### config.mk
export PLATFORM = asap7
export DESIGN_NAME = uart_tx_arbiter
export DESIGN_NICKNAME = d
export VERILOG_FILES = /design/src/rtl/uart_arb_pkg.sv /design/src/rtl/uart_tx_serializer.sv /design/src/rtl/uart_tx_arbiter.sv
export SDC_FILE = /design/constraint.sdc
export NUM_CORES = 1
export LEC_CHECK = 0
export ABC_AREA = 0
export BUFFER_PORTS_ARGS = -buffer_cell BUFx2_ASAP7_75t_R
export CORE_MARGIN = 1
export CORE_UTILIZATION = 62
export CORNER = WC
export DETAILED_ROUTE_END_ITERATION = 7
export PLACE_DENSITY_LB_ADDON = 0.2
export SLEW_MARGIN = 20
export SYNTH_ARGS = -nofsm -noshare
export SYNTH_HDL_FRONTEND = slang
export SYNTH_SLANG_ARGS = --single-unit
### constraint.sdc
# times in ps, capacitances in fF
create_clock -name clk -period 810 [get_ports clk]
set_input_delay 40.5 -clock clk [delete_from_list [all_inputs] [get_ports clk]]
set_output_delay 40.5 -clock clk [all_outputs]
set_load 2 [all_outputs]
### src/rtl/uart_arb_pkg.sv
// Shared types and constants for the two-requester UART transmit arbiter.
package uart_arb_pkg;

    localparam int DATA_BITS = 8;
    localparam int BIT_CNT_W = 3;

    typedef enum logic [1:0] {
        IDLE  = 2'd0,
        START = 2'd1,
        DATA  = 2'd2,
        STOP  = 2'd3
    } state_t;

    typedef logic req_idx_t;

    localparam req_idx_t REQ_S0 = 1'b0;
    localparam req_idx_t REQ_S1 = 1'b1;

    // Round-robin tie break: the requester that was not served last wins.
    function automatic req_idx_t rr_pick(input req_idx_t last_served);
        return ~last_served;
    endfunction

endpackage

### src/rtl/uart_tx_serializer.sv
// 8N1 LSB-first serializer: captures a byte on start and shifts it out with
// a registered line output; busy is high in every state other than IDLE.
module uart_tx_serializer
    import uart_arb_pkg::*;
#(
    parameter int CLK_DIV = 417
) (
    input  logic                 clk,
    input  logic                 rst,
    input  logic                 start,
    input  logic [DATA_BITS-1:0] data,
    output logic                 uart_tx,
    output logic                 busy
);

    localparam int BW = (CLK_DIV > 1) ? $clog2(CLK_DIV) : 1;
    localparam logic [BW-1:0]        BAUD_RELOAD = BW'(CLK_DIV - 1);
    localparam logic [BIT_CNT_W-1:0] LAST_BIT    = BIT_CNT_W'(DATA_BITS - 1);

    state_t                 state_r;
    logic [BW-1:0]          baud_cnt_r;
    logic [BIT_CNT_W-1:0]   bit_cnt_r;
    logic [DATA_BITS-1:0]   shift_r;
    logic                   tx_r;
    logic                   busy_r;
    logic                   bit_end_s;

    assign bit_end_s = (baud_cnt_r == {BW{1'b0}});

    // Frame sequencer: baud counter reloads at every bit boundary.
    always_ff @(posedge clk) begin
        if (rst) begin
            state_r    <= IDLE;
            baud_cnt_r <= {BW{1'b0}};
            bit_cnt_r  <= {BIT_CNT_W{1'b0}};
            shift_r    <= {DATA_BITS{1'b0}};
            tx_r       <= 1'b1;
            busy_r     <= 1'b0;
        end else begin
            case (state_r)
                IDLE: begin
                    if (start) begin
                        state_r    <= START;
                        baud_cnt_r <= BAUD_RELOAD;
                        shift_r    <= data;
                        tx_r       <= 1'b0;
                        busy_r     <= 1'b1;
                    end else begin
                        tx_r   <= 1'b1;
                        busy_r <= 1'b0;
                    end
                end
                START: begin
                    if (bit_end_s) begin
                        state_r    <= DATA;
                        baud_cnt_r <= BAUD_RELOAD;
                        tx_r       <= shift_r[0];
                        shift_r    <= {1'b0, shift_r[DATA_BITS-1:1]};
                    end else begin
                        baud_cnt_r <= baud_cnt_r - BW'(1);
                    end
                end
                DATA: begin
                    if (bit_end_s) begin
                        baud_cnt_r <= BAUD_RELOAD;
                        // Counter wraps 7->0 on the exit to STOP.
                        bit_cnt_r  <= bit_cnt_r + 3'd1;
                        if (bit_cnt_r == LAST_BIT) begin
                            state_r <= STOP;
                            tx_r    <= 1'b1;
                        end else begin
                            tx_r    <= shift_r[0];
                            shift_r <= {1'b0, shift_r[DATA_BITS-1:1]};
                        end
                    end else begin
                        baud_cnt_r <= baud_cnt_r - BW'(1);
                    end
                end
                STOP: begin
                    if (bit_end_s) begin
                        state_r <= IDLE;
                        busy_r  <= 1'b0;
                        tx_r    <= 1'b1;
                    end else begin
                        baud_cnt_r <= baud_cnt_r - BW'(1);
                    end
                end
                default: begin
                    state_r    <= IDLE;
                    baud_cnt_r <= {BW{1'b0}};
                    bit_cnt_r  <= {BIT_CNT_W{1'b0}};
                    tx_r       <= 1'b1;
                    busy_r     <= 1'b0;
                end
            endcase
        end
    end

    assign uart_tx = tx_r;
    assign busy    = busy_r;

endmodule

### src/rtl/uart_tx_arbiter.sv
// Two-requester UART transmitter: round-robin byte arbitration with a
// packet lock that keeps the line owned until the requester's last byte.
module uart_tx_arbiter
    import uart_arb_pkg::*;
#(
    parameter int CLK_DIV = 417
) (
    input  logic                 clk,
    input  logic                 rst,
    input  logic [DATA_BITS-1:0] s0_data,
    input  logic                 s0_valid,
    input  logic                 s0_last,
    output logic                 s0_ready,
    input  logic [DATA_BITS-1:0] s1_data,
    input  logic                 s1_valid,
    input  logic                 s1_last,
    output logic                 s1_ready,
    output logic                 uart_tx,
    output logic                 busy,
    output logic                 grant,
    output logic                 locked
);

    req_idx_t               last_served_r;
    req_idx_t               grant_r;
    logic                   locked_r;

    logic                   s0_ready_s;
    logic                   s1_ready_s;
    logic                   start_s;
    req_idx_t               xfer_idx_s;
    logic [DATA_BITS-1:0]   xfer_data_s;
    logic                   xfer_last_s;
    logic                   ser_busy_s;

    // Ready selection: at most one requester, only while the serializer idles.
    always_comb begin
        s0_ready_s = 1'b0;
        s1_ready_s = 1'b0;
        if (rst || ser_busy_s) begin
            s0_ready_s = 1'b0;
            s1_ready_s = 1'b0;
        end else if (locked_r) begin
            if (grant_r == REQ_S0) begin
                s0_ready_s = s0_valid;
            end else begin
                s1_ready_s = s1_valid;
            end
        end else if (s0_valid && s1_valid) begin
            if (rr_pick(last_served_r) == REQ_S0) begin
                s0_ready_s = 1'b1;
            end else begin
                s1_ready_s = 1'b1;
            end
        end else begin
            s0_ready_s = s0_valid;
            s1_ready_s = s1_valid;
        end
    end

    // Transfer detection and byte mux toward the serializer.
    always_comb begin
        start_s = (s0_valid && s0_ready_s) || (s1_valid && s1_ready_s);
        if (s1_ready_s) begin
            xfer_idx_s  = REQ_S1;
            xfer_data_s = s1_data;
            xfer_last_s = s1_last;
        end else begin
            xfer_idx_s  = REQ_S0;
            xfer_data_s = s0_data;
            xfer_last_s = s0_last;
        end
    end

    // Ownership, lock and round-robin pointer, updated on every transfer.
    always_ff @(posedge clk) begin
        if (rst) begin
            locked_r      <= 1'b0;
            grant_r       <= REQ_S0;
            last_served_r <= REQ_S1;
        end else if (start_s) begin
            locked_r      <= ~xfer_last_s;
            grant_r       <= xfer_idx_s;
            last_served_r <= xfer_idx_s;
        end
    end

    uart_tx_serializer #(
        .CLK_DIV (CLK_DIV)
    ) u_ser (
        .clk     (clk),
        .rst     (rst),
        .start   (start_s),
        .data    (xfer_data_s),
        .uart_tx (uart_tx),
        .busy    (ser_busy_s)
    );

    assign s0_ready = s0_ready_s;
    assign s1_ready = s1_ready_s;
    assign busy     = ser_busy_s;
    assign grant    = grant_r;
    assign locked   = locked_r;

endmodule

==> impl_results.md, run 1 <==
- HPWL after DPL: around 400 um
- Int Pwr: between 0.1 and 0.15 mW
- Min cycle time layout: between 400 and 500 ps
- Switch share: 0.417
- # setup viols final: 0
- Per-cell routed wire length: between 1.5 and 2 um
- Worst-Margin Slew: ~160 ps
- Ports: 28
- Antenna cells: 0
- Initial core utilization: 0.654
- Layout Nets: around 250
- Fin util: 0.732
- VDD IR-drop max: ~3.0 mV
- Ys Warns: 1
- Critical Path End Type: primary output
- Root buffer cell: BUFx2
- Die area: a little over 70 sq um
- Seq cells post-synth: 27
- Peak Freq: 2130 MHz
- Postcts setup bufs: 0
- Clock-pin slew on the worst setup and hold paths: slightly above 70 ps
- Power per Cell Area: between 6000 and 7000 nW/um^2
- Vias in the first global route: 1945
- Skew-Pair Late Insertion Delay: roughly 77 ps
- M2 wire length: between 150 and 200 um
- Yosys top cell area share: 0.302
- Sinks on Clock Net: 27
- Via count: approximately 2000
- NetSw: between 0.08 and 0.09 mW
- Routed Antenna Nets: 0
- Min-delay worst type: in2reg
- Setup repair after global routing missed its margin: no
- PortBufs: 27
- Sequential share of power: 0.321
- Starting DRT DRC Count: between 70 and 80
- Synth area leader: DFFHQNx1
- Hold Vio Cnt, Final: 0
- Grt ovf: 0
- Ranking of synthesized cells by area: DFFHQNx1, AO31x2, AND3x1
- WP data required: about 770 ps
- CTS buffer count: 3
- Area delta synth->final: 11.8%
- Final WL: between 500 and 600 um
- Routed length on M4: about 36 um
- Tot GR Track Use: 0.0899
- Startpoint types: flip-flop
- Post-synth top cells: DFFHQNx1, INVx1, AND3x1
- Drt drc: 0
- Sum Neg Setup Slack: 0 ps
- Clock power share: 0.080
- Post-Syn Nets: roughly 230
- Main synth FF type: DFFHQNx1
- Final Slew Violations: 0
- Largest fanout on the critical path: 11
- Max_cap viols: 0
- Leak: ~320 nW
- Slew HR: 0.498
- Most frequent cell after synthesis: DFFHQNx1
- Pre-antenna DRT Iters: 4
- Clock Skews: slightly below 8 ps
- Die width: about 8.5 um
- Clock tree buffer depth: 2
- Period utilisation layout: 0.578
- Share of post-route cells with drive strength above 1: 0.425
- Combinational share of power: 0.598
- GP Congestion: 0.500
- Htree depth: 1
- Syn Area/Cell: around 0.13 sq um
- Critical path class: reg2out
- Die Span Y: between 8 and 9 um
- Ys async rst share: 0
- Cells after Synth: between 200 and 250
- Vias/cell: 7.31
- Status: finished, final reports clean
- TritonCTS clock tree: done
- Largest net degree at the start of global routing: 26
- Crit path DAT: 428 ps
- Register area share after synthesis: 0.302
- First-pass GRT wire length: roughly 810 um
- Core area: between 30 and 40 sq um
- Distinct cells, synth: 31
- Row cnt: 23
- Mapped Area: between 20 and 30 sq um
- M3 wire len: 254 um
==> what timing repair did <==
item,in CTS,in global routing
endpoints found under the hold margin,3,0
hold buffers,3,0
gates resized for setup,0,0
==> cells by family (layout without fill, tap and decap cells) <==
group,count (synthesis),after routing,synth area share
XOR/XNOR,2,2,0.0123
buffers and inverters,37,60,0.0787
flip-flops,27,27,0.302
AO/OA/AOI/OAI,71,71,0.353
AND/OR/NAND/NOR,68,68,0.255
==> critical path, cell delays in order, from the launching register on <==
cell and delay (ps):
DFFHQNx1 117, INVx2 28, OR3x1 58, NAND3x1 71, INVx1 35, BUFx2 42
==> layer usage <==
layer,global-route usage,vias to the layer above,share of wire
M1,-,787,-
M2,0.181,1082,0.36
M3,0.192,107,0.50
M4,0.0214,28,0.071
M5,0.0425,0,0.062
M6,0,0,0
M7,0,-,0
==> flip-flops by register name, indices dropped and copies added, names as in the netlist <==
| name | cells |
|---|---|
| grant | 1 |
| last_served_r | 1 |
| locked | 1 |
| u_ser.baud_cnt_r | 9 |
| u_ser.bit_cnt_r | 3 |
| u_ser.busy | 1 |
| u_ser.shift_r | 8 |
| u_ser.state_r | 2 |
| u_ser.uart_tx | 1 |
==> metrics by stage <==
stage	hold WS, ps	setup WS, ps	power [mW]	cells	instance area [sq um]
2_1_floorplan	59.3	423	0.176	205	26.1
3_3_place_gp	85.5	351	0.185	267	28.6
3_5_place_dp	87.0	337	0.187	267	28.6
4_1_cts	17.7	345	0.203	274	29.2
5_1_grt	12.7	323	0.211	274	29.2
6_report	17.8	342	0.204	274	29.2
==> final cells by class <==
type                    instances  area, sq um
well taps                      46         1.34
multi-input cells             141         16.2
flip-flops and latches         27         7.87
inverters                      26         1.20
clock buffers                   4        0.423
fillers                       226         10.7
repair buffers                 30         2.19
==> worst paths after layout <==
path	start	endpoint	slack (ps)	depth (start not counted)
hold / removal	rst	u_ser.baud_cnt_r[2]	18	3
hold reg to reg	u_ser.bit_cnt_r[2]	u_ser.bit_cnt_r[2]	107	2
setup / recovery	locked	s1_ready	342	5
setup reg to reg	u_ser.state_r[0]	u_ser.shift_r[2]	372	5
==> power by group through the flow <==
stage | clock [mW] | sequential [mW] | combinational, mW
after floorplan | 0 | 0.0640 | 0.112
after global placement | 0 | 0.0665 | 0.118
after detailed placement | 0 | 0.0668 | 0.120
after CTS | 0.0164 | 0.0654 | 0.121
after global routing | 0.0173 | 0.0663 | 0.127
final | 0.0164 | 0.0656 | 0.122
==> cells in the final DEF (no fill, tap or decap), types with 2 or more instances in the layout <==
| cell | instances |
|---|---|
| INVx2 | 4 |
| OR2x2 | 5 |
| XOR2x2 | 2 |
| AND2x2 | 9 |
| BUFx2 | 33 |
| AO221x1 | 8 |
| AO21x1 | 12 |
| OA21x2 | 14 |
| DFFHQNx1 | 27 |
| NOR2x2 | 2 |
| NAND2x1 | 10 |
| OA211x2 | 13 |
| AND5x1 | 2 |
| AND3x1 | 19 |
| OR3x1 | 10 |
| AND4x1 | 4 |
| OAI21x1 | 4 |
| INVx1 | 22 |
| NOR2x1 | 2 |
| NAND3x1 | 2 |
| AOI21x1 | 7 |
| AO31x2 | 8 |
(Power assumes the default switching activity.)
==> inputs of run 2 (changes only) <==
CORE_UTILIZATION = 52   (was 62)
clock period = 420 ps   (was 810 ps; I/O delays follow)
==> impl_results.md, run 2 (same netlist as run 1, synthesis figures left out) <==
- Max reg flops: 9
- Worst-Margin Slew: 110 ps
- Worst setup margin: 13.2 ps
- Layout Cells excl Fill: between 200 and 300
- First-pass GRT wire length: between 800 and 900 um
- Vias/cell: between 6 and 7
- HPWL after DPL: around 380 um
- Starting DRT DRC Count: 46
- Peak Freq: 2460 MHz
- Per-cell routed wire length: ~1.7 um
- GP Congestion: ~0.52
- Vias in the first global route: between 1500 and 2000
- PortBufs: 27
- Cell Chain, Critical Path: AND2x2 -> AO211x2 -> AO21x1 -> AND4x1 -> OA31x2
- TritonCTS clock tree: done
- Inst Count DP: 280
- Die width: 9.09 um
- Via count: between 2000 and 2500
- Min cycle time layout: between 400 and 500 ps
- Hold path start: s0_data[5]
- Min-delay worst type: in2reg
- Largest fanout on the critical path: 9
- Antenna cells: 0
- Slowest stage cell on the critical path: DFFHQNx1
- Crit path DAT: 465 ps
- Setup repair after global routing missed its margin: no
- Hold Path Stages: 3
- Initial core utilization: 0.551
- Max stage delay on crit path: 117 ps
- Die area: approximately 83 sq um
- Critical Path End Type: flip-flop
- Setup WS pre-CTS: ~20 ps
- Worst-case reg-to-reg path depth: 5
- Critical Path Source: grant
- Skew-Pair Late Insertion Delay: 78 ps
- Reg2reg start: grant
- Largest net degree at the start of global routing: 23
- Leak: 339 nW
- Ports: 28
- Status: finished, final reports clean
- Clock tree buffer depth: 2
- Layout Nets: around 270
- WP data required: about 480 ps
- # setup viols final: 0
- Final Power: 0.396 mW
- Sinks on Clock Net: 27
- Slew HR: 0.657
- Largest regs: u_ser.baud_cnt_r: 9 flops, u_ser.shift_r: 8 flops, u_ser.bit_cnt_r: 3 flops
- CTS buffer count: 3
- Routed Antenna Nets: 0
- Placement Cell Area: between 20 and 30 sq um
- Root buffer cell: BUFx2
- Tot GR Track Use: 0.0781
- Grt ovf: 0
- Period utilisation layout: 0.969
- Sum Neg Setup Slack: 0 ps
- Htree depth: 1
- Most frequent cells in the layout: BUFx2, DFFHQNx1, INVx1, AND3x1, OA21x2
- Core area: roughly 47 sq um
- Drt drc: 0
- Final Slew Violations: 0
- Startpoint types: flip-flop
- Max_cap viols: 0
- Row cnt: 25
- Power per Cell Area: approximately 13000 nW/um^2
- Share of post-route cells with drive strength above 1: 0.465
- Clock-pin slew on the worst setup and hold paths: around 71 ps
- Final WL: between 400 and 500 um
- Final Cell Area: approximately 30 sq um
- Clock Skews: ~7.5 ps
- Die Span Y: just over 9 um
- Most flop-heavy register: u_ser.baud_cnt_r
- Hold Vio Cnt, Final: 0
- Commonest non-fill, non-tap cell in the layout: BUFx2
- Critical path class: reg2reg
- Pre-antenna DRT Iters: 4
- Area delta synth->final: 16.5%
- VDD IR-drop max: 2.86 mV
-- run 2: cell types whose count changed in the layout (fill, tap and decap cells not counted), sizes merged --
| cell | before | now |
|---|---|---|
| BUF | 34 | 49 |
-- run 2: routing by layer --
metal,vias to the layer above,wire (um),track usage
M2,1043,191,0.179
M6,0,0,0
M3,136,231,0.149
M5,0,18,0.0287
M7,-,0,0
M1,817,-,-
M4,21,49,0.0228
-- run 2: path summary, 6_finish.rpt --
check                              to  slack (ps)
setup reg to reg  u_ser.baud_cnt_r[7]          13
hold / removal       u_ser.shift_r[5]           2
setup / recovery  u_ser.baud_cnt_r[7]          13
hold reg to reg    u_ser.bit_cnt_r[2]         103
-- run 2: final cells by class --
type / instances / area, sq um
flip-flops and latches: 27 / 7.87
repair buffers: 45 / 3.30
clock buffers: 4 / 0.292
fillers: 266 / 17.0
inverters: 26 / 1.20
well taps: 50 / 1.46
multi-input cells: 141 / 16.3
-- run 2: per-stage QoR --
stage          utilization  hold WS, ps
4_1_cts              0.636         2.75
3_5_place_dp         0.619         65.3
5_1_grt              0.642         1.53
3_3_place_gp         0.619         64.5
2_1_floorplan            -         39.8
6_report             0.642         2.24
-- run 2: timing repair --
item	in CTS	in global routing
hold buffers	4	1
gates resized for setup	1	0
endpoints found under the setup margin	1	2
hold endpoints to repair	2	1
setup buffers	1	3
pin swaps	0	0
-- run 2: power breakdown --
part / total [mW] / internal [mW] / leakage, nW / switching, mW
combinational: 0.252 / 0.119 / 260 / 0.133
clock: 0.0256 / 0.00760 / 3.77 / 0.0180
sequential: 0.118 / 0.104 / 74.5 / 0.0142
-- run 2: critical path: cells and delay by family (launching register included) --
family	cells	cell delay [ps]
flops	1	117
compound gates	3	157
simple gates	2	113
==> inputs of run 3 (changes only) <==
SYNTH_HIERARCHICAL = 1   (was default)
SYNTH_MINIMUM_KEEP_SIZE = 0   (was default)
==> impl_results.md, run 3 <==
- Yosys top cell area share: 0.288
- Distinct cells, synth: 38
- Die area: roughly 86 sq um
- Largest regs: u_ser/baud_cnt_r: 9 flops, u_ser/shift_r: 8 flops, u_ser/bit_cnt_r: 3 flops
- Most frequent cell after synthesis: DFFHQNx1
- CTS buffer count: 3
- Routed Antenna Nets: 0
- Most flop-heavy register: u_ser/baud_cnt_r
- Pre-antenna DRT Iters: 3
- Status: finished, violations left
- Slew HR: 0.584
- Commonest non-fill, non-tap cell in the layout: BUFx2
- NetSw: between 0.15 and 0.2 mW
- Syn Area/Cell: 0.132 sq um
- Initial core utilization: 0.543
- Clock-pin slew on the worst setup and hold paths: ~68 ps
- Combinational share of power: 0.612
- Cell Chain, Critical Path: AND2x2 -> AO22x2 -> NOR2x2 -> OR2x2 -> AND3x2 -> BUFx6f -> OA221x2 -> AOI211x1
- Clock power share: 0.065
- Per-cell routed wire length: around 1.7 um
- Ys Warns: 33
- Most frequent cells in the layout: BUFx2, DFFHQNx1, AO21x1, NOR2x1, INVx1
- Grt ovf: 0
- Critical Path End Type: flip-flop
- Critical path class: reg2reg
- Hold Vio Cnt, Final: 0
- Via count: approximately 1900
- Period utilisation layout: 1.03
- Post-synth top cells: DFFHQNx1, AO21x1, INVx1, NOR2x1, AND2x2
- PortBufs: 27
- TritonCTS clock tree: done
- Core area: approximately 50 sq um
- Min cycle time layout: roughly 430 ps
- Final WL: about 500 um
- Clock tree buffer depth: 2
- Ranking of synthesized cells by area: DFFHQNx1, OA221x2, AO21x1
- Worst-case reg-to-reg path depth: 8
- Vias/cell: between 6 and 7
- Inst Count DP: around 290
- Post-Syn Nets: 229
- Worst setup margin: -14.4 ps
- Fin util: 0.622
- First-pass GRT wire length: 852 um
- Tot GR Track Use: 0.0739
- Final Power: about 0.38 mW
- Hold Path Stages: 3
- Reg2reg end: u_ser/shift_r[5]
- # hold bufs at CTS: 0
- Synth area leader: DFFHQNx1
- Clock Skews: slightly above 7 ps
- WP data required: 472 ps
- Share of post-route cells with drive strength above 1: 0.480
- Mapped Area: between 20 and 30 sq um
- Die Span Y: around 9.3 um
- Seq cells post-synth: 27
- R2R setup slack: -14 ps
- Max_cap viols: 0
- Worst-Margin Slew: 133 ps
- HPWL after DPL: 407 um
- Slowest stage cell on the critical path: DFFHQNx1
- Switch share: 0.407
- Layout Cells excl Fill: 296
- Largest net degree at the start of global routing: 18
- Root buffer cell: BUFx2
- VDD IR-drop max: between 2 and 3 mV
- Setup repair after global routing missed its margin: yes
- Int Pwr: between 0.2 and 0.25 mW
- Layout Nets: roughly 270
- Area delta synth->final: 14.5%
- Max reg flops: 9
- Crit path DAT: 487 ps
- Drt drc: 0
- Largest fanout on the critical path: 7
- Final Slew Violations: 0
- # fillers: around 270
- Failing checks: negative setup slack
- Leak: about 350 nW
- Die width: between 9 and 10 um
- Power per Cell Area: around 12000 nW/um^2
- Skew-Pair Late Insertion Delay: about 75 ps
- Hold Path End: u_ser/baud_cnt_r[5]
- Startpoint types: flip-flop
- Min-delay worst type: in2reg
- # setup viols final: 10
- Htree depth: 1
- Main synth FF type: DFFHQNx1
- Sum Neg Setup Slack: -85.5 ps
- Setup WS pre-CTS: -12.7 ps
- Row cnt: 26
- Ys async rst share: 0
- Antenna cells: 0
- Sequential share of power: 0.323
- Reg2reg start: locked
- Starting DRT DRC Count: between 40 and 50
- Sinks on Clock Net: 27
- Peak Freq: 2300 MHz
- GP Congestion: approximately 0.55
- Hold path start: rst
- Vias in the first global route: between 1500 and 2000
- Ports: 28
- Max stage delay on crit path: around 110 ps
- Cells after Synth: roughly 210
- Register area share after synthesis: 0.288
## run 3: worst max-delay path: cells and delay by family (launching register included)
kind                   cells  cell delay, ps
flip-flops                 1             113
AO/OA/AOI/OAI              3             122
buffers and inverters      1              34
AND/OR/NAND/NOR            4             141
## run 3: metrics by stage
| step | hold WS [ps] | cell area, sq um |
|---|---|---|
| 5_1_grt | 17.9 | 31.3 |
| 4_1_cts | 14.5 | 31.0 |
| 2_1_floorplan | 44.3 | 27.7 |
| 3_3_place_gp | 87.1 | 30.4 |
| 6_report | 16.0 | 31.3 |
| 3_5_place_dp | 85.6 | 30.4 |
## run 3: per-layer routing
| layer | GRT usage | vias to the layer above | routed length [um] |
|---|---|---|---|
| M7 | 0 | - | 0 |
| M6 | 0 | 0 | 0 |
| M5 | 0.0192 | 0 | 12 |
| M4 | 0.0142 | 12 | 27 |
| M3 | 0.162 | 61 | 272 |
| M2 | 0.159 | 1005 | 191 |
| M1 | - | 805 | - |
## run 3: repair_timing
item                                    in CTS  in global routing
gates resized for setup                      3                  3
endpoints found under the setup margin       9                 14
setup buffers                                2                  3
pin swaps                                    2                  4
## run 3: cell type report
cell class | count | area, sq um | share of cell area
multi-input cells | 142 | 16.7 | 0.532
flip-flops and latches | 27 | 7.87 | 0.251
repair buffers | 53 | 4.14 | 0.132
well taps | 52 | 1.52 | 0.0484
inverters | 18 | 0.860 | 0.0274
clock buffers | 4 | 0.292 | 0.00930
## run 3: cell families after synthesis
| family | count (synthesis) | synth area share |
|---|---|---|
| compound gates | 68 | 0.327 |
| xor+xnor | 3 | 0.0176 |
| buf+inv | 38 | 0.111 |
| flops | 27 | 0.288 |
| simple gates | 71 | 0.257 |
## run 3: power by group through the flow
stage                     logic [mW]  registers (mW)  clock network [mW]
after global routing           0.243           0.125              0.0264
after detailed placement       0.223           0.126                   0
after global placement         0.218           0.125                   0
final                          0.233           0.123              0.0248
after CTS                      0.231           0.123              0.0252
after floorplan                0.217           0.123                   0
## run 3: worst max-delay path by stage
| stage | startpoint | end | depth (start not counted) |
|---|---|---|---|
| 2_1_floorplan | locked | u_ser/uart_tx | 10 |
| 5_1_grt | locked | u_ser/shift_r[5] | 8 |
| 3_3_place_gp | locked | u_ser/shift_r[0] | 8 |
| 3_5_place_dp | locked | u_ser/shift_r[2] | 8 |
| 6_report | locked | u_ser/shift_r[5] | 8 |
| 4_1_cts | locked | u_ser/shift_r[0] | 8 |
